===== src/rtl/riscv_fetch_pkg.sv =====
`default_nettype none
// +--------------------------------------------------------------------+
// | riscv_fetch_pkg : shared fetch-front-end constants and entry type  |
// | Revision 1.0                                                       |
// +--------------------------------------------------------------------+
package riscv_fetch_pkg;

    localparam int unsigned             FETCH_XLEN     = 32;
    localparam logic [FETCH_XLEN-1:0]   FETCH_RESET_PC = 32'h0000_0000;
    localparam logic [31:0]             NOP_INSTR      = 32'h0000_0013;

    typedef struct packed {
        logic [FETCH_XLEN-1:0] pc;
        logic [FETCH_XLEN-1:0] instr;
    } fetch_entry_t;

    function automatic fetch_entry_t pack_entry(input logic [FETCH_XLEN-1:0] pc,
                                                input logic [FETCH_XLEN-1:0] instr);
        fetch_entry_t e;
        e.pc    = pc;
        e.instr = instr;
        return e;
    endfunction

endpackage
`default_nettype wire


===== src/rtl/fetch_prefetch_unit_if.sv =====
`default_nettype none
// +--------------------------------------------------------------------+
// | fetch_prefetch_unit_if : redirect, imem and decode-side signals    |
// | Revision 1.0                                                       |
// +--------------------------------------------------------------------+
interface fetch_prefetch_unit_if
    import riscv_fetch_pkg::*;
#(
    parameter int unsigned XLEN = FETCH_XLEN
);
    logic            redirect;
    logic [XLEN-1:0] redirect_pc;
    logic            imem_req_valid;
    logic            imem_req_ready;
    logic [XLEN-1:0] imem_req_addr;
    logic            imem_rsp_valid;
    logic [XLEN-1:0] imem_rsp_data;
    logic            if_valid;
    logic            if_ready;
    logic [XLEN-1:0] if_instr;
    logic [XLEN-1:0] if_pc;
    logic [XLEN-1:0] if_pcplus4;

    // master is the fetch unit; slave is memory, EX and decode together
    modport master (
        input  redirect, redirect_pc, imem_req_ready, imem_rsp_valid, imem_rsp_data, if_ready,
        output imem_req_valid, imem_req_addr, if_valid, if_instr, if_pc, if_pcplus4
    );

    modport slave (
        output redirect, redirect_pc, imem_req_ready, imem_rsp_valid, imem_rsp_data, if_ready,
        input  imem_req_valid, imem_req_addr, if_valid, if_instr, if_pc, if_pcplus4
    );

endinterface
`default_nettype wire


===== src/rtl/fetch_fifo.sv =====
`default_nettype none
// +--------------------------------------------------------------------+
// | fetch_fifo : synchronous FIFO with clear, full/empty and count     |
// | Revision 1.0                                                       |
// +--------------------------------------------------------------------+
module fetch_fifo #(
    parameter  int unsigned WIDTH = 64,
    parameter  int unsigned DEPTH = 4,
    localparam int unsigned CW    = $clog2(DEPTH + 1)
) (
    input  wire logic             clk,
    input  wire logic             rst,
    input  wire logic             clear_i,
    input  wire logic             push_i,
    input  wire logic [WIDTH-1:0] data_i,
    input  wire logic             pop_i,
    output logic      [WIDTH-1:0] data_o,
    output logic                  full_o,
    output logic                  empty_o,
    output logic      [CW-1:0]    count_o
);

    localparam int unsigned AW = (DEPTH > 1) ? $clog2(DEPTH) : 1;

    logic [WIDTH-1:0] mem_q [DEPTH];
    logic [AW-1:0]    rd_ptr_q, wr_ptr_q;
    logic [CW-1:0]    count_q, count_d;
    logic             w_do_push, w_do_pop;

    function automatic logic [AW-1:0] ptr_inc(input logic [AW-1:0] p);
        return (p == AW'(DEPTH - 1)) ? '0 : p + AW'(1);
    endfunction

    // a push onto a full FIFO is accepted only when the head leaves in the same cycle
    assign w_do_pop  = pop_i && !clear_i && (count_q != '0);
    assign w_do_push = push_i && !clear_i && ((count_q < CW'(DEPTH)) || w_do_pop);

    always_comb begin
        count_d = count_q;
        case ({w_do_push, w_do_pop})
            2'b10:   count_d = count_q + CW'(1);
            2'b01:   count_d = count_q - CW'(1);
            default: count_d = count_q;
        endcase
    end

    always_ff @(posedge clk) begin
        if (rst || clear_i) begin
            rd_ptr_q <= '0;
            wr_ptr_q <= '0;
            count_q  <= '0;
        end else begin
            if (w_do_push) wr_ptr_q <= ptr_inc(wr_ptr_q);
            if (w_do_pop)  rd_ptr_q <= ptr_inc(rd_ptr_q);
            count_q <= count_d;
        end
    end

    always_ff @(posedge clk) begin
        if (w_do_push) mem_q[wr_ptr_q] <= data_i;
    end

    assign empty_o = (count_q == '0);
    assign full_o  = (count_q == CW'(DEPTH));
    assign count_o = count_q;
    assign data_o  = empty_o ? '0 : mem_q[rd_ptr_q];

endmodule
`default_nettype wire


===== src/rtl/fetch_prefetch_unit.sv =====
`default_nettype none
// +--------------------------------------------------------------------+
// | fetch_prefetch_unit : credit-based prefetching IF stage with queue |
// | Revision 1.0                                                       |
// +--------------------------------------------------------------------+
module fetch_prefetch_unit
    import riscv_fetch_pkg::*;
#(
    parameter int unsigned     XLEN     = FETCH_XLEN,
    parameter int unsigned     DEPTH    = 4,
    parameter int unsigned     MAX_OUT  = 2,
    parameter logic [XLEN-1:0] RESET_PC = XLEN'(FETCH_RESET_PC)
) (
    input wire logic              clk,
    input wire logic              rst,
    fetch_prefetch_unit_if.master bus
);

    localparam int unsigned CW = $clog2(DEPTH + 1);
    localparam int unsigned OW = $clog2(MAX_OUT + 1);
    localparam int unsigned EW = 2 * XLEN;

    logic [XLEN-1:0] pc_q, pc_d;
    logic [OW-1:0]   drop_cnt_q, drop_cnt_d;
    logic [OW-1:0]   w_out_cnt, w_out_cnt_next, w_live;
    logic            w_tag_full, w_tag_empty;
    logic [XLEN-1:0] w_tag_pc;
    logic [CW-1:0]   w_q_count;
    logic            w_q_full, w_q_empty;
    logic [EW-1:0]   w_push_entry, w_head;
    logic            w_credit_ok, w_req_valid, w_accept;
    logic            w_rsp, w_drop, w_push, w_pop;

    // outstanding requests are exactly the PC tags not yet matched by a response
    assign w_out_cnt   = OW'(0) + w_out_cnt_raw();
    assign w_live      = w_out_cnt - drop_cnt_q;
    assign w_credit_ok = ({1'b0, w_q_count} + (CW+1)'(w_live)) < (CW+1)'(DEPTH);
    assign w_req_valid = !rst && !bus.redirect && !w_tag_full && w_credit_ok;
    assign w_accept    = w_req_valid && bus.imem_req_ready;
    assign w_rsp       = bus.imem_rsp_valid && !w_tag_empty;
    assign w_drop      = w_rsp && (drop_cnt_q != '0);
    assign w_push      = w_rsp && (drop_cnt_q == '0) && !bus.redirect && (!w_q_full || w_pop);
    assign w_pop       = !w_q_empty && bus.if_ready && !bus.redirect;

    assign w_out_cnt_next = w_out_cnt + OW'(w_accept) - OW'(w_rsp);

    logic [OW-1:0] w_tag_count;
    function automatic logic [OW-1:0] w_out_cnt_raw();
        return w_tag_count;
    endfunction

    always_comb begin
        pc_d       = pc_q;
        drop_cnt_d = drop_cnt_q;
        if (bus.redirect) begin
            pc_d       = {bus.redirect_pc[XLEN-1:2], 2'b00};
            drop_cnt_d = w_out_cnt_next;
        end else begin
            if (w_accept) pc_d = pc_q + XLEN'(4);
            if (w_drop)   drop_cnt_d = drop_cnt_q - OW'(1);
        end
    end

    always_ff @(posedge clk) begin
        if (rst) begin
            pc_q       <= RESET_PC;
            drop_cnt_q <= '0;
        end else begin
            pc_q       <= pc_d;
            drop_cnt_q <= drop_cnt_d;
        end
    end

    // tags survive a redirect so that stale responses still retire their own tag
    fetch_fifo #(
        .WIDTH (XLEN),
        .DEPTH (MAX_OUT)
    ) u_tag_fifo (
        .clk     (clk),
        .rst     (rst),
        .clear_i (1'b0),
        .push_i  (w_accept),
        .data_i  (pc_q),
        .pop_i   (w_rsp),
        .data_o  (w_tag_pc),
        .full_o  (w_tag_full),
        .empty_o (w_tag_empty),
        .count_o (w_tag_count)
    );

    if (XLEN == FETCH_XLEN) begin : g_pack_native
        assign w_push_entry = EW'(pack_entry(w_tag_pc, bus.imem_rsp_data));
    end else begin : g_pack_generic
        assign w_push_entry = {w_tag_pc, bus.imem_rsp_data};
    end

    fetch_fifo #(
        .WIDTH (EW),
        .DEPTH (DEPTH)
    ) u_instr_fifo (
        .clk     (clk),
        .rst     (rst),
        .clear_i (bus.redirect),
        .push_i  (w_push),
        .data_i  (w_push_entry),
        .pop_i   (w_pop),
        .data_o  (w_head),
        .full_o  (w_q_full),
        .empty_o (w_q_empty),
        .count_o (w_q_count)
    );

    assign bus.imem_req_valid = w_req_valid;
    assign bus.imem_req_addr  = pc_q;
    assign bus.if_valid       = !w_q_empty;
    assign bus.if_instr       = w_head[XLEN-1:0];
    assign bus.if_pc          = w_head[EW-1:XLEN];
    assign bus.if_pcplus4     = w_q_empty ? '0 : w_head[EW-1:XLEN] + XLEN'(4);

endmodule
`default_nettype wire


===== src/flat_wrapper.sv =====
// flat-port wrapper written by rule: the top's interface ports become plain ports
module fetch_prefetch_unit_flat import riscv_fetch_pkg::*;
#(
    parameter int unsigned     XLEN     = FETCH_XLEN,
    parameter int unsigned     DEPTH    = 4,
    parameter int unsigned     MAX_OUT  = 2,
    parameter logic [XLEN-1:0] RESET_PC = XLEN'(FETCH_RESET_PC)
)
  (clk, rst, bus_redirect, bus_redirect_pc, bus_imem_req_ready, bus_imem_rsp_valid, bus_imem_rsp_data, bus_if_ready, bus_imem_req_valid, bus_imem_req_addr, bus_if_valid, bus_if_instr, bus_if_pc, bus_if_pcplus4);
  fetch_prefetch_unit_if #(.XLEN(XLEN)) bus_i ();
  input wire logic clk;
  input wire logic rst;
  input wire logic [$bits(bus_i.redirect)-1:0] bus_redirect;
  input wire logic [$bits(bus_i.redirect_pc)-1:0] bus_redirect_pc;
  input wire logic [$bits(bus_i.imem_req_ready)-1:0] bus_imem_req_ready;
  input wire logic [$bits(bus_i.imem_rsp_valid)-1:0] bus_imem_rsp_valid;
  input wire logic [$bits(bus_i.imem_rsp_data)-1:0] bus_imem_rsp_data;
  input wire logic [$bits(bus_i.if_ready)-1:0] bus_if_ready;
  output wire logic [$bits(bus_i.imem_req_valid)-1:0] bus_imem_req_valid;
  output wire logic [$bits(bus_i.imem_req_addr)-1:0] bus_imem_req_addr;
  output wire logic [$bits(bus_i.if_valid)-1:0] bus_if_valid;
  output wire logic [$bits(bus_i.if_instr)-1:0] bus_if_instr;
  output wire logic [$bits(bus_i.if_pc)-1:0] bus_if_pc;
  output wire logic [$bits(bus_i.if_pcplus4)-1:0] bus_if_pcplus4;
  assign bus_i.redirect = bus_redirect;
  assign bus_i.redirect_pc = bus_redirect_pc;
  assign bus_i.imem_req_ready = bus_imem_req_ready;
  assign bus_i.imem_rsp_valid = bus_imem_rsp_valid;
  assign bus_i.imem_rsp_data = bus_imem_rsp_data;
  assign bus_i.if_ready = bus_if_ready;
  assign bus_imem_req_valid = bus_i.imem_req_valid;
  assign bus_imem_req_addr = bus_i.imem_req_addr;
  assign bus_if_valid = bus_i.if_valid;
  assign bus_if_instr = bus_i.if_instr;
  assign bus_if_pc = bus_i.if_pc;
  assign bus_if_pcplus4 = bus_i.if_pcplus4;
  fetch_prefetch_unit #(.XLEN(XLEN), .DEPTH(DEPTH), .MAX_OUT(MAX_OUT), .RESET_PC(RESET_PC)) u_core (.clk(clk), .rst(rst), .bus(bus_i));
endmodule

===== config.mk =====
export PLATFORM = ihp-sg13g2
export DESIGN_NAME = fetch_prefetch_unit_flat
export DESIGN_NICKNAME = d
export VERILOG_FILES = /design/src/rtl/riscv_fetch_pkg.sv /design/src/rtl/fetch_prefetch_unit_if.sv /design/src/rtl/fetch_fifo.sv /design/src/rtl/fetch_prefetch_unit.sv /design/src/flat_wrapper.sv
export SDC_FILE = /design/constraint.sdc
export NUM_CORES = 1
export LEC_CHECK = 0
export ABC_AREA = 1
export ABC_CLOCK_PERIOD_IN_PS = 3400
export BUFFER_PORTS_ARGS = -buffer_cell sg13g2_buf_2
export CELL_PAD_IN_SITES_DETAIL_PLACEMENT = 0
export CELL_PAD_IN_SITES_GLOBAL_PLACEMENT = 1
export CORE_MARGIN = 20
export CORE_UTILIZATION = 35
export CTS_CLUSTER_SIZE = 6
export DETAILED_ROUTE_END_ITERATION = 8
export PLACE_DENSITY = 0.71
export SETUP_SLACK_MARGIN = 0.1
export SYNTH_ARGS = -nofsm -noshare
export SYNTH_HDL_FRONTEND = slang
export SYNTH_HIERARCHICAL = 1
export SYNTH_SLANG_ARGS = --single-unit
export TNS_END_PERCENT = 20

===== constraint.sdc =====
create_clock -name clk -period 3.4 [get_ports clk]
set_input_delay 0.17 -clock clk [delete_from_list [all_inputs] [get_ports clk]]
set_output_delay 0.17 -clock clk [all_outputs]
set_load 0.02 [all_outputs]

===== ihp-sg13g2_excerpts/config.mk =====
# From ihp-sg13g2/config.mk (excerpt)
# A value set with ?= is a default, which the design's own settings replace.
export DONT_USE_CELLS += \
sg13g2_lgcp_1 \
sg13g2_sighold \
sg13g2_slgcp_1 \
sg13g2_dfrbp_2
export CORE_MARGIN ?= 17.5
export PLACE_DENSITY ?= 0.65
export MIN_ROUTING_LAYER    ?= Metal2
export MAX_ROUTING_LAYER    ?= Metal5

===== ihp-sg13g2_excerpts/tech.lef =====
# From ihp-sg13g2/lef/sg13g2_tech.lef (excerpt)
LAYER Metal1
  TYPE ROUTING ;
  DIRECTION HORIZONTAL ;
  PITCH 0.42 ;
  WIDTH 0.16 ;
END Metal1
LAYER Metal2
  TYPE ROUTING ;
  DIRECTION VERTICAL ;
  PITCH 0.48 ;
  WIDTH 0.20 ;
END Metal2
LAYER Metal3
  TYPE ROUTING ;
  DIRECTION HORIZONTAL ;
  PITCH 0.42 ;
  WIDTH 0.20 ;
END Metal3
LAYER Metal4
  TYPE ROUTING ;
  DIRECTION VERTICAL ;
  PITCH 0.48 ;
  WIDTH 0.20 ;
END Metal4
LAYER Metal5
  TYPE ROUTING ;
  DIRECTION HORIZONTAL ;
  PITCH 0.42 ;
  WIDTH 0.20 ;
END Metal5
# From ihp-sg13g2/lef/sg13g2_stdcell.lef (excerpt)
SITE CoreSite
  CLASS CORE ;
  SIZE 0.48 BY 3.78 ;
END CoreSite

===== ihp-sg13g2_excerpts/setRC.tcl =====
# From ihp-sg13g2/setRC.tcl (excerpt)
# Resistance in kohm and capacitance in pF, per um of wire. Final timing uses extracted values instead.
set_layer_rc -layer Metal2 -resistance 2.53519E-03 -capacitance 1.69121E-04
set_layer_rc -layer Metal3 -resistance 1.54329E-03 -capacitance 1.82832E-04
set_layer_rc -layer Metal4 -resistance 6.31424E-04 -capacitance 1.66454E-04
set_layer_rc -layer Metal5 -resistance 6.84051E-04 -capacitance 8.57431E-05
set_wire_rc -signal -resistance 2.07259E-03 -capacitance 1.73072E-04
set_wire_rc -clock -resistance 2.48603E-03 -capacitance 1.44812E-04

===== ihp-sg13g2_excerpts/cells.lib =====
/* Excerpt of the cell library that the flow read, with its values unchanged. It holds, for a
   selection of cell families, the type with the most total area after synthesis of run 1. Some
   cells of the worst setup path after layout of run 1 are included. Delay tables are given for some
   arcs of that path, cut to the rows and columns near its slews and loads. Where several tables fit
   an arc's edges, the slowest sets its delay; tables that set no delay on this path are left out.
   Further tables are examples, with their first few index points only. Everything else is left out.
   */
/* ihp-sg13g2/lib/sg13g2_stdcell_typ_1p20V_25C.lib */
library (sg13g2_stdcell_typ_1p20V_25C) {
  delay_model : table_lookup;
  capacitive_load_unit (1,pf);
  leakage_power_unit : "1pW";
  time_unit : "1ns";
  voltage_unit : "1V";
  nom_temperature : 25;
  nom_voltage : 1.2;
  operating_conditions (sg13g2_stdcell_typ_1p20V_25C) {
    process : 1;
    temperature : 25;
    voltage : 1.2;
  }
  power_lut_template (POWER_7x7ds1) {
    variable_1 : input_transition_time;
    variable_2 : total_output_net_capacitance;
  }
  lu_table_template (TIMING_DELAY_7x7ds1) {
    variable_1 : input_net_transition;
    variable_2 : total_output_net_capacitance;
  }
  power_lut_template (passive_POWER_7x1ds1) {
    variable_1 : input_transition_time;
  }
  cell (sg13g2_a21oi_1) {
    area : 9.072;
    cell_leakage_power : 114.477;
    pin (Y) {
      direction : "output";
      function : "!((A1*A2)+B1)";
    }
    pin (A1) {
      direction : "input";
      capacitance : 0.00301392;
    }
    pin (A2) {
      direction : "input";
      capacitance : 0.00304949;
    }
    pin (B1) {
      direction : "input";
      capacitance : 0.00287829;
    }
  }
  cell (sg13g2_a21oi_2) {
    area : 14.5152;
    pin (Y) {
      direction : "output";
      function : "!((A1*A2)+B1)";
      timing () {
        related_pin : "A2";
        timing_sense : negative_unate;
        timing_type : combinational;
        cell_rise (TIMING_DELAY_7x7ds1) {
          index_1 ("0.0186, 0.0966");
          index_2 ("0.001, 0.0468");
          values ( \
            "0.0509954, 0.185723", \
            "0.0785486, 0.218856" \
          );
        }
      }
    }
    pin (A1) {
      direction : "input";
      capacitance : 0.00581304;
    }
    pin (A2) {
      direction : "input";
      capacitance : 0.00608028;
    }
    pin (B1) {
      direction : "input";
      capacitance : 0.00564011;
    }
  }
  cell (sg13g2_buf_2) {
    area : 9.072;
    pin (X) {
      direction : "output";
      function : "A";
      timing () {
        related_pin : "A";
        timing_sense : positive_unate;
        timing_type : combinational;
        cell_rise (TIMING_DELAY_7x7ds1) {
          index_1 ("0.0186, 0.0966, 0.174");
          index_2 ("0.001, 0.0468");
          values ( \
            "0.0560683, 0.126202", \
            "0.0935084, 0.164723", \
            "0.117733, 0.190429" \
          );
        }
      }
    }
    pin (A) {
      direction : "input";
      capacitance : 0.00261926;
    }
  }
  cell (sg13g2_dfrbpq_1) {
    area : 48.9888;
    cell_leakage_power : 510.516;
    pin (Q) {
      direction : "output";
      function : "IQ";
    }
    pin (CLK) {
      direction : "input";
      capacitance : 0.00276968;
      internal_power () {
        rise_power (passive_POWER_7x1ds1) {
          index_1 ("0.0186, 0.0966");
          values ( \
            "0.0110468, 0.0106605" \
          );
        }
      }
    }
    pin (D) {
      direction : "input";
      capacitance : 0.00141962;
    }
    pin (RESET_B) {
      direction : "input";
      capacitance : 0.00508666;
    }
    ff (IQ,IQN) {
      clear : "RESET_B'";
      clocked_on : "CLK";
      next_state : "D";
    }
  }
  cell (sg13g2_dfrbpq_2) {
    area : 50.8032;
    pin (Q) {
      direction : "output";
      function : "IQ";
      timing () {
        related_pin : "CLK";
        timing_sense : non_unate;
        timing_type : rising_edge;
        cell_rise (TIMING_DELAY_7x7ds1) {
          index_1 ("0.0186, 0.0966");
          index_2 ("0.001, 0.0468");
          values ( \
            "0.167479, 0.239245", \
            "0.205028, 0.276785" \
          );
        }
      }
    }
    pin (CLK) {
      direction : "input";
      capacitance : 0.00277906;
    }
    pin (D) {
      direction : "input";
      capacitance : 0.00142328;
    }
    pin (RESET_B) {
      direction : "input";
      capacitance : 0.00513072;
    }
    ff (IQ,IQN) {
      clear : "RESET_B'";
      clocked_on : "CLK";
      next_state : "D";
    }
  }
  cell (sg13g2_inv_4) {
    area : 10.8864;
    pin (Y) {
      direction : "output";
      function : "!(A)";
      timing () {
        related_pin : "A";
        timing_sense : negative_unate;
        timing_type : combinational;
        cell_fall (TIMING_DELAY_7x7ds1) {
          index_1 ("0.0186, 0.0966");
          index_2 ("0.001, 0.0936");
          values ( \
            "0.0162646, 0.0721143", \
            "0.0319803, 0.117677" \
          );
        }
      }
    }
    pin (A) {
      direction : "input";
      capacitance : 0.0112211;
    }
  }
  cell (sg13g2_nand3_1) {
    area : 9.072;
    pin (Y) {
      direction : "output";
      function : "!(A*B*C)";
      timing () {
        related_pin : "B";
        timing_sense : negative_unate;
        timing_type : combinational;
        cell_fall (TIMING_DELAY_7x7ds1) {
          index_1 ("0.0186, 0.0966, 0.174");
          index_2 ("0.001, 0.0234");
          values ( \
            "0.0533148, 0.188643", \
            "0.0793009, 0.223065", \
            "0.0964369, 0.254611" \
          );
        }
      }
    }
    pin (A) {
      direction : "input";
      capacitance : 0.00287977;
    }
    pin (B) {
      direction : "input";
      capacitance : 0.00300949;
    }
    pin (C) {
      direction : "input";
      capacitance : 0.00297917;
    }
  }
  cell (sg13g2_nor3_2) {
    area : 16.3296;
    pin (Y) {
      direction : "output";
      function : "!(A+B+C)";
      timing () {
        related_pin : "C";
        timing_sense : negative_unate;
        timing_type : combinational;
        cell_rise (TIMING_DELAY_7x7ds1) {
          index_1 ("0.0186, 0.0966");
          index_2 ("0.001, 0.0468");
          values ( \
            "0.0462979, 0.253526", \
            "0.0695274, 0.282839" \
          );
        }
      }
    }
    pin (A) {
      direction : "input";
      capacitance : 0.00575969;
    }
    pin (B) {
      direction : "input";
      capacitance : 0.0057518;
    }
    pin (C) {
      direction : "input";
      capacitance : 0.00557185;
    }
  }
  cell (sg13g2_o21ai_1) {
    area : 9.072;
    cell_leakage_power : 126.64;
    pin (Y) {
      direction : "output";
      function : "!((A1+A2)*B1)";
      timing () {
        related_pin : "B1";
        timing_sense : negative_unate;
        timing_type : combinational;
        when : "(!A1 * A2)";
        cell_fall (TIMING_DELAY_7x7ds1) {
          index_1 ("0.0186, 0.0966");
          index_2 ("0.001, 0.0234");
          values ( \
            "0.0305325, 0.125421", \
            "0.0513187, 0.164905" \
          );
        }
      }
      internal_power () {
        related_pin : "B1";
        rise_power (POWER_7x7ds1) {
          index_1 ("0.0186, 0.0966");
          index_2 ("0.001, 0.0234, 0.039");
          values ( \
            "0.00172614, 0.00224959, 0.00224182", \
            "0.00156982, 0.00200902, 0.00204874" \
          );
        }
      }
    }
    pin (A1) {
      direction : "input";
      capacitance : 0.00337155;
    }
    pin (A2) {
      direction : "input";
      capacitance : 0.0033406;
    }
    pin (B1) {
      direction : "input";
      capacitance : 0.00320963;
    }
  }
}

# Word level (Yosys, flattened, before mapping)

Memories as Yosys holds them, arrays and structs flattened. A register that Yosys moved wholly into a read port is not among the register bits.
Index checks and enable logic that the tools add are counted.

$add $sub $neg: 15
Magnitude comparators: 3
Equality and inequality tests: 8
Multiplexer cells: 21
Reductions and logical operators: 38

Operators by type and width:

| operator                | number |
|---|---|
| $mux W32                | 4 |
| $add A32 B3 Y32 const B | 2 |
| $mux W64                | 1 |
| $logic_and A1 B1 Y1     | 17 |
| $mux W2                 | 6 |
| $reduce_bool A2 Y1      | 6 |
| $eq A2 B2 Y1 const B    | 5 |
| $mux W1                 | 8 |
| $add A2 B1 Y2 const B   | 3 |
| $logic_not A1 Y1        | 6 |
| $pmux W3 S2             | 1 |
| $add A3 B2 Y4           | 1 |
| $eq A2 B1 Y1 const B    | 2 |
| $logic_not A2 Y1        | 2 |
| $logic_or A1 B1 Y1      | 4 |
| $lt A4 B3 Y1 const B    | 1 |
| $pmux W2 S2             | 1 |
| $sub A2 B1 Y2 const B   | 2 |
| $add A3 B1 Y3 const B   | 1 |
| $eq A3 B3 Y1 const B    | 1 |
| $logic_not A3 Y1        | 1 |
| $lt A3 B3 Y1 const B    | 1 |
| $reduce_bool A3 Y1      | 1 |
| $sub A3 B1 Y3 const B   | 1 |
| 6 further kinds         | 7 |

Register bits: 45
Bits in writable memories: 320
Logic and storage cells: 96
Memories kept: 2

Memory list:

| memory                    | depth | bits a word | rd ports | clocked after memory_dff | wr ports | line             | source |
|---|---|---|---|---|---|---|---|
| u_core.u_instr_fifo.mem_q | 4     | 64          | 1        | 1                        | 1        | fetch_fifo.sv:25 | `logic [WIDTH-1:0] mem_q [DEPTH];` |
| u_core.u_tag_fifo.mem_q   | 2     | 32          | 1        | 1                        | 1        | fetch_fifo.sv:25 |  |

# Longest topological paths before layout

Gate-level depths: netlist of run 1.

Depth in word-level cells: 10
Mapped depth: 25

# Cells and area by module

Netlist of run 1, hierarchy kept.

By module, submodules not included:

| module                            | instances | cells each | area an instance (um2) | seq. area each (um2) |
|---|---|---|---|---|
| fetch_fifo at u_core.u_instr_fifo | 1         | 1458       | 24017.2                | 12982.0 |
| fetch_fifo at u_core.u_tag_fifo   | 1         | 386        | 5991.1                 | 3380.2 |
| fetch_prefetch_unit               | 1         | 374        | 4558.9                 | 1567.6 |

# Least setup slack after synthesis of run 1

OpenSTA, ideal clock, no wires.

Path type: register to output
From: reg u_core.u_instr_fifo.count_q[0] (netlist: u_core/u_instr_fifo/count_o[0])
To: out bus_if_pcplus4[29]
Arrival: 3.019 ns
Required time: 3.230 ns
Path slack: 0.211 ns
Stages on the path, launching flop included: 26
Path buffers: 2
Cells stage by stage: dfrbpq_1 nor2_1 nand2_1 inv_1 buf_2 buf_2 a21oi_1 nand3_1 nor2b_2 nand2_1 nor2b_2 nand3_1 nor2b_2 nand2_1 nor2b_2 nand2_2 nor3_2 nand4_1 nor3_2 nand3_1 nor3_2 nand3_1 nor2_1 and2_1 nor2_1 nor3_1

Longest elaborated chain between the ends: 4

Ends and longest elaborated chain:

| item                     | line                       | source |
|---|---|---|
| start: declaration       | fetch_fifo.sv:27           | `logic [CW-1:0] count_q, count_d;` |
| start signal: assignment | fetch_fifo.sv:55           | `count_q <= count_d;` |
| $logic_not A3 Y1         | fetch_fifo.sv:63           | `assign empty_o = (count_q == '0);` |
| $mux W64                 | fetch_fifo.sv:66           | `assign data_o = empty_o ? '0 : mem_q[rd_ptr_q];` |
| via bus_if_pc[2]         | flat_wrapper.sv:23         | `output wire logic [$bits(bus_i.if_pc)-1:0] bus_if_pc;` |
| $add A32 B3 Y32          | fetch_prefetch_unit.sv:118 | `assign bus.if_pcplus4 = w_q_empty ? '0 : w_head[EW-1:XLEN] + XLEN'(4);` |
| $mux W32                 | fetch_prefetch_unit.sv:118 |  |
| end: declaration         | flat_wrapper.sv:24         | `output wire logic [$bits(bus_i.if_pcplus4)-1:0] bus_if_pcplus4;` |

The timed path passes the listed nets, and every way through them passes these cells.

# Cells and area after synthesis of run 1, for the excerpt's cell types

Cells by type:

| cell type        | number | total area (um2) |
|---|---|---|
| dfrbpq_1         | 366    | 17929.9 |
| o21ai_1          | 375    | 3402.0 |
| a21oi_1          | 268    | 2431.3 |
| nand3_1          | 102    | 925.3 |
| nor3_2           | 10     | 163.3 |
| buf_2            | 14     | 127.0 |
| inv_4            | 2      | 21.8 |
| a21oi_2          | 1      | 14.5 |
| other types (27) | 1080   | 9552.1 |
| total            | 2218   | 34567.2 |

# Cell delays on the worst setup path of the routed design of run 1

Loads are pin plus wire capacitance. Wire resistance can move a delay away from a plain table lookup.

Path type: register to output
Launch clock arrival: 0.3128 ns

Arc by arc:

| cell type       | timing arc | edge in and out | wire delay to the input (ns) | input slew (ns) | load capacitance (pF) | cell delay (ns) | output arrival (ns) |
|---|---|---|---|---|---|---|---|
| dfrbpq_2        | CLK to Q   | rise to rise    | 0.0000                       | 0.0217          | 0.0156                | 0.1917          | 0.5046 |
| inv_4           | A to Y     | rise to fall    | 0.0002                       | 0.0446          | 0.0156                | 0.0318          | 0.5365 |
| buf_1           | A to X     | fall to fall    | 0.0000                       | 0.0217          | 0.0081                | 0.0716          | 0.6081 |
| a21oi_1         | A1 to Y    | fall to rise    | 0.0001                       | 0.0341          | 0.0043                | 0.0715          | 0.6797 |
| o21ai_1         | B1 to Y    | rise to fall    | 0.0000                       | 0.0700          | 0.0068                | 0.0718          | 0.7516 |
| a21oi_2         | A2 to Y    | fall to rise    | 0.0000                       | 0.0582          | 0.0118                | 0.0974          | 0.8490 |
| nand3_1         | B to Y     | rise to fall    | 0.0002                       | 0.0777          | 0.0129                | 0.1485          | 0.9977 |
| nor2b_2         | A to Y     | fall to rise    | 0.0002                       | 0.1323          | 0.0132                | 0.0992          | 1.0970 |
| nand2_2         | A to Y     | rise to fall    | 0.0002                       | 0.0860          | 0.0111                | 0.0718          | 1.1690 |
| nor2b_2         | A to Y     | fall to rise    | 0.0002                       | 0.0541          | 0.0152                | 0.0844          | 1.2536 |
| nand3_1         | A to Y     | rise to fall    | 0.0003                       | 0.0823          | 0.0043                | 0.0859          | 1.3399 |
| buf_4           | A to X     | fall to fall    | 0.0000                       | 0.0682          | 0.0199                | 0.0993          | 1.4393 |
| [14 not listed] | --         | --              | --                           | --              | --                    | --              | -- |
| buf_1           | A to X     | rise to rise    | 0.0000                       | 0.0272          | 0.0053                | 0.0659          | 2.5007 |
| buf_1           | A to X     | rise to rise    | 0.0000                       | 0.0310          | 0.0063                | 0.0706          | 2.5713 |
| buf_1           | A to X     | rise to rise    | 0.0001                       | 0.0351          | 0.0113                | 0.0869          | 2.6583 |
| buf_2           | A to X     | rise to rise    | 0.0002                       | 0.0546          | 0.0116                | 0.0895          | 2.7481 |
| buf_1           | A to X     | rise to rise    | 0.0003                       | 0.0355          | 0.0037                | 0.0647          | 2.8131 |
| buf_1           | A to X     | rise to rise    | 0.0000                       | 0.0253          | 0.0046                | 0.0630          | 2.8761 |
| buf_1           | A to X     | rise to rise    | 0.0000                       | 0.0282          | 0.0065                | 0.0699          | 2.9460 |
| buf_1           | A to X     | rise to rise    | 0.0001                       | 0.0356          | 0.0049                | 0.0683          | 3.0144 |
| buf_2           | A to X     | rise to rise    | 0.0001                       | 0.0298          | 0.0154                | 0.0834          | 3.0979 |
| nor2_2          | B to Y     | rise to fall    | 0.0003                       | 0.0419          | 0.0140                | 0.0451          | 3.1433 |
| nor3_2          | C to Y     | fall to rise    | 0.0003                       | 0.0678          | 0.0108                | 0.1062          | 3.2498 |
| buf_2           | A to X     | rise to rise    | 0.0002                       | 0.1079          | 0.0269                | 0.1371          | 3.3872 |

Arrival: 3.3876 ns
Required time: 3.2300 ns
Path slack: -0.1576 ns

==> results_dict.tcl, run 1 <==
set metrics [dict create \
    rsz0062_at_grt "yes" \
    crit_slowest_cell "dfrbpq_2" \
    ys_warn_count 6 \
    synth_area_um2 34600 \
    endpoint_kind "output port" \
    overflow 0 \
    startpoint_type "flop" \
    wl_per_cell_um 24.1 \
    fp.dieH_um 354 \
    start_util_pct 35.5 \
    period_minus_slack_ps 3560 \
    p_per_area_nw_per_um2 265 \
    r2r_end "u_core/u_instr_fifo/mem_q[2][24]$_DFFE_PP_" \
    ys_seq_elements 366 \
    cts_root_buf "buf_16" \
    antennaDiodeCount 0 \
    place_hpwl_mm 56.4 \
    tap_cells 0 \
    rows 82 \
    vias 16350 \
    drv_fanout 1 \
    drc 0 \
    critPathMaxStageDelay_ps 190 \
    final_cell_mix "o21ai_1 (375), tiehi (366), dfrbpq_1 (365)" \
    clkPwrFrac_pct 43.7 \
    r2r_start "u_core/u_instr_fifo/count_o[2]$_SDFFE_PP0P_" \
    cellLeakagePower_nw 3610 \
    status "complete, but fails checks" \
    p_int_mw 9.57 \
    p_seq_share_pct 53.5 \
    numCtsBuffers 78 \
    setup_tns_ps -351 \
    yosysUniqueCellTypes 35 \
    io_pins 200 \
    fillerInstances 6037 \
    dp_cells 2873 \
    tightest_slew_ps 501 \
    layout.nets 3102 \
    rrSetupSlack_ps 590 \
    instances_no_fill 3033 \
    fin_skew_ps 11.7 \
    antenna_found_initial 0 \
    crit_buf_inv 26 \
    path_max_fanout 3 \
    path_delay_family "buffers and inverters" \
    period_share_pct 105 \
    syn_avg_cell_area_um2 15.6 \
    clkSlewWorstSetupHoldPaths_ps 20 \
    vdd_drop_max_mv 4.70 \
    cp-endpoint "bus_if_pcplus4[11]" \
    setup_viol 5 \
    maxCapViolations 0 \
    portBuffers 195 \
    wl_mm 73.2 \
    worst-r2r-cell-count 14 \
    final_layout_size_suffix_gt1_share_pct 12.3 \
    cts_tree "built" \
    crit_arrival_ps 3390 \
    violations "fanout limit, setup timing" \
    syn_to_final_growth_pct 23.4 \
    utilization_pct 43.8 \
    max_clock_freq_mhz 281 \
    dieArea_um2 126000 \
    final_common_cell "o21ai_1" \
    switching_share_pct 15.4 \
    fin_ws_ps -158 \
    dp_slack_ps -29.2 \
    cp.depth 37 \
    die_w_um 354 \
    hold_viol_final 0 \
    critPathKind "reg -> out" \
    gp_congestion 0.531 \
    dr.pass1.iters 5 \
    crit_required_ps 3230 \
    grt_max_degree 17 \
    grtUsageTotal_pct 7.47 \
    cts.htree.levels 4 \
    slew_headroom_pct 80.0 \
    final_antenna_net_count 0 \
    ctsLongestPathBuffers 3 \
    p_switching_mw 1.75 \
    clock_latency_ps 320 \
    grt_pass1_wl_mm 112 \
    hold_slack_ps 53.3 \
    critical_path.most_common_cell "buf_2" \
    hold_path_class "in -> reg" \
    comb_power_share_pct 2.8 \
    syn_inst 2218 \
    routed_via_density 5.39 \
    ys_seq_area_share_pct 51.9 \
    maxSlewViolCount 0 \
    cts_sinks 366 \
    grt_pass1_vias 16899 \
    drtIter0Drc 732 \
    core-area_um2 97300 \
]
[registers in the layout, summed over array words and instances, names as in the netlist, named ones only]
register / count
u_core/u_instr_fifo/mem_q: 256
u_core/u_tag_fifo/mem_q: 64
u_core/bus.imem_req_addr: 30
u_core/u_instr_fifo/count_o: 3
u_core/drop_cnt_q: 2
u_core/u_instr_fifo/rd_ptr_q: 2
u_core/u_instr_fifo/wr_ptr_q: 2
u_core/u_tag_fifo/count_o: 2
u_core/u_tag_fifo/rd_ptr_q: 1
u_core/u_tag_fifo/wr_ptr_q: 1
[cell type report]
type,instances,area [um^2],area share [%]
clock buffers,81,3670,8.62
flip-flops and latches,366,17900,42.1
tie cells,373,2710,6.35
repair buffers,512,4210,9.88
inverters,264,1470,3.45
multi-input cells,1437,12600,29.7
[power groups by stage]
| stage | logic (mW) | clock network, mW | registers (mW) |
|---|---|---|---|
| 3_5_place_dp | 0.307 | 0 | 6.10 |
| 6_report | 0.313 | 4.95 | 6.06 |
| 3_3_place_gp | 0.303 | 0 | 6.10 |
| 5_1_grt | 0.360 | 5.17 | 6.07 |
| 2_1_floorplan | 0.208 | 0 | 6.09 |
| 4_1_cts | 0.309 | 5.00 | 6.06 |
[synth_stat cells, drive strengths merged]
master,number,area share [%]
a21oi,269,7.1
nor4,2,0.063
nand3b,4,0.15
nor2,121,2.6
dfrbpq,366,52
buf,147,7.6
nor2b,14,0.41
and2,1,0.026
a221oi,1,0.042
tiehi,3,0.063
nand4,6,0.19
a21o,1,0.037
xnor2,12,0.50
nand2b,142,3.7
inv,264,4.2
and3,3,0.11
nor3,42,1.3
o21ai,375,9.8
xor2,3,0.13
a22oi,19,0.60
nand2,320,6.8
tielo,1,0.021
nand3,102,2.7
[metal layers]
layer   GRT usage (%)  vias to the layer above  share of wire (%)  wire length, um
Metal5              0                        -             0.0096                7
Metal3           13.8                      241                 50            36900
Metal2           16.2                     7311                 48            34900
Metal1              -                     8796                  -                -
Metal4         0.0534                        2                1.8             1340
[worst min path at each step]
stage / from / end / slack, ps / cells past startpoint
after global routing: bus_imem_rsp_data[5] / u_core/u_instr_fifo/mem_q[3][5]$_DFFE_PP_ / 20 / 3
final: bus_redirect_pc[12] / u_core/bus.imem_req_addr[12]$_SDFFE_PP0P_ / 50 / 3
after detailed placement: u_core/u_instr_fifo/mem_q[0][3]$_DFFE_PP_ / u_core/u_instr_fifo/mem_q[0][3]$_DFFE_PP_ / 280 / 2
after global placement: u_core/u_instr_fifo/mem_q[0][29]$_DFFE_PP_ / u_core/u_instr_fifo/mem_q[0][29]$_DFFE_PP_ / 280 / 2
after floorplan: u_core/u_instr_fifo/mem_q[0][22]$_DFFE_PP_ / u_core/u_instr_fifo/mem_q[0][22]$_DFFE_PP_ / 260 / 2
after CTS: rst / u_core/bus.imem_req_addr[30]$_SDFFE_PP0P_ / 0.1 / 2
[logic make-up (layout without fill, tap and decap cells)]
| family | after synthesis | after routing | share of synthesized area, % |
|---|---|---|---|
| flip-flops | 366 | 366 | 51.9 |
| buffers and inverters | 411 | 857 | 11.8 |
| AND/OR/NAND/NOR | 757 | 757 | 18.0 |
| other | 4 | 373 | 0.0840 |
| AO/OA/AOI/OAI | 665 | 665 | 17.6 |
| XOR/XNOR | 15 | 15 | 0.630 |
[stage by stage]
step | total power, mW | instance area (um^2)
CTS | 11.4 | 42500
finish | 11.3 | 42600
global route | 11.6 | 42600
floorplan | 6.30 | 37200
detailed placement | 6.41 | 38200
global placement | 6.40 | 38200
[tightest hold or removal path, delay by kind of cell]
kind                   cells  cell delay [ps]
and+or+nand+nor            1               40
AOI/OAI and AO/OA          1               60
buffers and inverters      1               60
[repair_timing]
item                                    4_1_cts  5_1_grt
resized for setup                            23       38
hold endpoints to repair                      0        3
hold buffers                                  0        1
setup buffers                                76        2
pin swaps                                    10       11
endpoints found under the setup margin        7       14
Note: power is estimated with default switching activity, not from simulation.
==> inputs of run 2 (changes only) <==
--- a/config.mk
+++ b/config.mk
@@ -15,7 +15,6 @@
 export CTS_CLUSTER_SIZE = 6
 export DETAILED_ROUTE_END_ITERATION = 8
 export PLACE_DENSITY = 0.71
-export SETUP_SLACK_MARGIN = 0.1
 export SYNTH_ARGS = -nofsm -noshare
 export SYNTH_HDL_FRONTEND = slang
 export SYNTH_HIERARCHICAL = 1
==> results_dict.tcl, run 2 (synthesis gave the netlist of run 1 again) <==
set metrics [dict create \
    syn_to_final_growth_pct 21.9 \
    grtUsageTotal_pct 7.31 \
    endpoint_kind "output port" \
    slew_headroom_pct 79.3 \
    final_cell_mix "o21ai_1 (375), tiehi (366), dfrbpq_1 (365)" \
    p_per_area_nw_per_um2 268 \
    rows 82 \
    power.total_mw 11.3 \
    core-area_um2 97300 \
    crit_slowest_cell "dfrbpq_2" \
    grt_pass1_vias 16579 \
    p_seq_share_pct 53.6 \
    overflow 0 \
    vias 15976 \
    vdd_drop_max_mv 7.72 \
    hold_viol_final 0 \
    final_antenna_net_count 0 \
    clock_latency_ps 320 \
    drv_fanout 1 \
    dieArea_um2 126000 \
    clkSlewWorstSetupHoldPaths_ps 20 \
    wl_mm 71.7 \
    critPathKind "reg -> out" \
    grt_pass1_wl_mm 110 \
    tap_cells 0 \
    p_switching_mw 1.74 \
    crit_arrival_ps 3100 \
    setup_viol 0 \
    maxSlewViolCount 0 \
    clkPwrFrac_pct 43.7 \
    drc 0 \
    period_minus_slack_ps 3270 \
    start_util_pct 35.5 \
    routed_via_density 5.37 \
    numCtsBuffers 78 \
    layout.nets 3043 \
    largest_reg_flops 256 \
    final_layout_size_suffix_gt1_share_pct 11.6 \
    drtIter0Drc 578 \
    antenna_found_initial 0 \
    place_hpwl_mm 56.4 \
    dr.pass1.iters 5 \
    cts_tree "built" \
    crit_required_ps 3230 \
    grt_max_degree 17 \
    rsz0062_at_grt "yes" \
    wl_per_cell_um 24.1 \
    violations "fanout limit" \
    fin_skew_ps 11.3 \
    io_pins 200 \
    path_max_fanout 8 \
    maxCapViolations 0 \
    p_int_mw 9.57 \
    hold_path_class "in -> reg" \
    status "complete, but fails checks" \
    tightest_slew_ps 520 \
    regMostFlops "u_core/u_instr_fifo/mem_q" \
    switching_share_pct 15.4 \
    max_clock_freq_mhz 305 \
    ctsLongestPathBuffers 3 \
    startpoint_type "flop" \
    cts_sinks 366 \
    fp.dieH_um 354 \
    period_share_pct 96.3 \
    die_w_um 354 \
    dp_cells 2873 \
    final_common_cell "o21ai_1" \
    instances_no_fill 2974 \
    antennaDiodeCount 0 \
    gp_congestion 0.531 \
    critPathMaxStageDelay_ps 190 \
    comb_power_share_pct 2.8 \
    cellLeakagePower_nw 3640 \
    cts.htree.levels 4 \
    cts_root_buf "buf_16" \
    portBuffers 195 \
]
-- run 2: changes by cell type in the layout (fill, tap and decap cells not counted), sizes merged --
cell / before / now
buf: 592 / 533
-- run 2: worst paths after layout --
| path | from | end | slack [ps] | depth (start not counted) |
|---|---|---|---|---|
| max | flop | bus_if_pcplus4[30] | 130 | 28 |
| min | bus_redirect_pc[12] | u_core/bus.imem_req_addr[12]$_SDFFE_PP0P_ | 50 | 3 |
| max reg2reg | u_core/u_instr_fifo/count_o[2]$_SDFFE_PP0P_ | u_core/u_instr_fifo/mem_q[2][24]$_DFFE_PP_ | 560 | 14 |
| min reg2reg | u_core/u_instr_fifo/mem_q[1][5]$_DFFE_PP_ | u_core/u_instr_fifo/mem_q[1][5]$_DFFE_PP_ | 280 | 2 |
-- run 2: cell type report --
| type | count | area (um^2) |
|---|---|---|
| clock buffers | 81 | 3670 |
| multi-input cells | 1437 | 12600 |
| inverters | 264 | 1470 |
| repair buffers | 453 | 3760 |
| flip-flops and latches | 366 | 17900 |
| tie cells | 373 | 2710 |
| fillers | 6063 | 55200 |
-- run 2: through the flow --
stage / setup TNS (ps) / util (%) / hold slack [ps] / instance area (um^2) / worst slack, ps
after floorplan: 0 / - / 264 / 37200 / 211
after global placement: 0 / 39.2 / 275 / 38200 / 59.3
after detailed placement: -44.7 / 39.2 / 279 / 38200 / -29.2
after CTS: 0 / 43.1 / 0.0960 / 41900 / 1.72
after global routing: -420 / 43.3 / 20.0 / 42100 / -117
final: 0 / 43.3 / 53.5 / 42100 / 125
-- run 2: per-layer routing --
metal | track usage [%] | routed length (um) | vias up | share of wire, %
Metal1 | - | - | 8676 | -
Metal2 | 15.7 | 34300 | 7158 | 48
Metal3 | 13.7 | 36700 | 142 | 51
Metal4 | 0 | 656 | 0 | 0.92
Metal5 | 0 | 0 | - | 0
-- run 2: repair_timing --
action / in CTS / in global routing
endpoints found under the setup margin: 6 / 7
pin swaps: 2 / 11
hold endpoints to repair: 0 / 3
hold buffers: 0 / 1
setup buffers: 9 / 10
gates resized for setup: 8 / 31
-- run 2: power groups by stage --
stage                     Clock (mW)  Combinational [mW]  Sequential [mW]
final                           4.94               0.313             6.06
after global routing            5.17               0.360             6.07
after detailed placement           0               0.307             6.10
after global placement             0               0.303             6.10
after CTS                       5.00               0.309             6.06
after floorplan                    0               0.208             6.09
-- run 2: worst max-delay path, delay by kind of cell (launching register included) --
kind            cells  cell delay, ps
flops               1             190
buf+inv             7             670
compound gates      4             270
simple gates       17            1640
==> inputs of run 3 (changes only) <==
--- a/config.mk
+++ b/config.mk
@@ -6,7 +6,7 @@
 export NUM_CORES = 1
 export LEC_CHECK = 0
 export ABC_AREA = 1
-export ABC_CLOCK_PERIOD_IN_PS = 3400
+export ABC_CLOCK_PERIOD_IN_PS = 4100
 export BUFFER_PORTS_ARGS = -buffer_cell sg13g2_buf_2
 export CELL_PAD_IN_SITES_DETAIL_PLACEMENT = 0
 export CELL_PAD_IN_SITES_GLOBAL_PLACEMENT = 1
@@ -14,6 +14,7 @@
 export CORE_UTILIZATION = 35
 export CTS_CLUSTER_SIZE = 6
 export DETAILED_ROUTE_END_ITERATION = 8
+export MAX_ROUTING_LAYER = Metal4
 export PLACE_DENSITY = 0.71
 export SYNTH_ARGS = -nofsm -noshare
 export SYNTH_HDL_FRONTEND = slang
==> constraint.sdc (replaced) <==
create_clock -name clk -period 4.1 [get_ports clk]
set_input_delay 0.205 -clock clk [delete_from_list [all_inputs] [get_ports clk]]
set_output_delay 0.205 -clock clk [all_outputs]
set_load 0.02 [all_outputs]
==> results_dict.tcl, run 3 (synthesis gave the netlist of run 1 again) <==
set metrics [dict create \
    status "complete, but fails checks" \
    violations "fanout limit" \
    final_common_cell "o21ai_1" \
    final_area_um2 41800 \
    overflow 0 \
    rows 82 \
    max_clock_freq_mhz 265 \
    p_per_area_nw_per_um2 224 \
    gp_congestion 0.660 \
    maxSlewViolCount 0 \
    io_pins 200 \
    vias 15947 \
    vdd_drop_max_mv 6.62 \
    fin_skew_ps 11.5 \
    die_w_um 354 \
    tap_cells 0 \
    final_cell_mix "o21ai_1 (375), tiehi (366), dfrbpq_1 (365)" \
    wl_mm 70.9 \
    place_hpwl_mm 55.6 \
    crit_required_ps 3890 \
    antennaDiodeCount 0 \
    antenna_found_initial 0 \
    setup_viol 0 \
    cellLeakagePower_nw 3660 \
    placed_area_um2 37900 \
    clock_latency_ps 320 \
    period_share_pct 91.9 \
    critPathMaxStageDelay_ps 210 \
    syn_to_final_growth_pct 21.0 \
    start_util_pct 35.5 \
    routed_via_density 5.41 \
    drtIter0Drc 571 \
    final_layout_size_suffix_gt1_share_pct 10.9 \
    critical_path.most_common_cell "nand3_1" \
    fp.dieH_um 354 \
    hold_buffers 0 \
    grt_pass1_vias 16844 \
    clkSlewWorstSetupHoldPaths_ps 20 \
    hold_path_class "in -> reg" \
    cts_root_buf "buf_16" \
    endpoint_kind "output port" \
    wl_per_cell_um 24.0 \
    cts.htree.levels 4 \
    cts_tree "built" \
    critPathKind "reg -> out" \
    crit_arrival_ps 3560 \
    drv_fanout 1 \
    cts_sinks 366 \
    startpoint_type "flop" \
    layout.nets 3018 \
    period_minus_slack_ps 3770 \
    crit_slowest_cell "nand4_1" \
    maxCapViolations 0 \
    numCtsBuffers 78 \
    path_delay_family "simple AND/OR/NAND/NOR gates" \
    dieArea_um2 126000 \
    grtUsageTotal_pct 9.94 \
    dr.pass1.iters 4 \
    tightest_slew_ps 455 \
    grt_pass1_wl_mm 109 \
    rsz0062_at_grt "no" \
    core-area_um2 97300 \
    crit_buf_inv 3 \
    drc 0 \
    setup_tns_ps 0 \
    final_antenna_net_count 0 \
    grt_max_degree 17 \
    largest_reg_flops 256 \
    slew_headroom_pct 81.9 \
    hold_viol_final 0 \
    path_max_fanout 8 \
    regMostFlops "u_core/u_instr_fifo/mem_q" \
    portBuffers 195 \
    ctsLongestPathBuffers 3 \
]
[run 3: final timing paths]
| check | from | to | slack, ps | depth (start not counted) |
|---|---|---|---|---|
| max | flop | bus_if_pcplus4[29] | 330 | 25 |
| max reg2reg | u_core/u_instr_fifo/count_o[0]$_SDFFE_PP0P_ | u_core/u_instr_fifo/mem_q[0][25]$_DFFE_PP_ | 860 | 16 |
| min | bus_redirect_pc[12] | u_core/bus.imem_req_addr[12]$_SDFFE_PP0P_ | 80 | 3 |
| min reg2reg | u_core/u_tag_fifo/mem_q[0][3]$_DFFE_PP_ | u_core/u_tag_fifo/mem_q[0][3]$_DFFE_PP_ | 280 | 2 |
[run 3: cell type report]
cell class | count | area, um^2
clock buffer | 81 | 3670
tie | 373 | 2710
fill | 6079 | 55500
multi-input combinational | 1437 | 12600
timing repair buffer | 428 | 3490
inverter | 264 | 1460
sequential | 366 | 17900
[run 3: metrics by stage]
stage | setup WS [ps] | power (mW) | util [%] | cells | hold WS (ps)
3_3_place_gp | 441 | 5.31 | 39.0 | 2849 | 275
6_report | 333 | 9.38 | 43.0 | 2949 | 82.9
3_5_place_dp | 362 | 5.32 | 39.0 | 2849 | 279
2_1_floorplan | 876 | 5.22 | - | 2587 | 264
5_1_grt | 5.80 | 9.63 | 43.0 | 2949 | 49.6
4_1_cts | 65.9 | 9.44 | 42.8 | 2930 | 44.9
[run 3: power breakdown]
| group | switching (mW) | internal (mW) | total, mW |
|---|---|---|---|
| combinational | 0.170 | 0.0915 | 0.261 |
| sequential | 0.0429 | 4.98 | 5.02 |
| clock | 1.23 | 2.86 | 4.10 |
[run 3: routing by layer]
| metal | routed length [um] | up-vias | track usage (%) |
|---|---|---|---|
| Metal5 | 0 | - | - |
| Metal4 | 563 | 0 | 0 |
| Metal3 | 37100 | 127 | 13.8 |
| Metal2 | 33300 | 7188 | 15.1 |
| Metal1 | - | 8632 | - |
[run 3: repair_timing]
item | in CTS | in global routing
setup endpoints to repair | 1 | 5
setup buffers | 0 | 19
pin swaps | 0 | 6
gates resized for setup | 1 | 13
[run 3: worst register-to-register path, stage by stage (launching register included)]
cell and delay (ps):
dfrbpq_1 220, nor2_1 100, nand2_2 80, inv_4 70
buf_1 140, buf_1 220, inv_1 270, and3_1 230
nor2b_1 60, nor4_1 270, nand2_2 120, a21oi_2 190
nand3_1 440, buf_1 280, buf_1 160, buf_1 160
o21ai_1 110
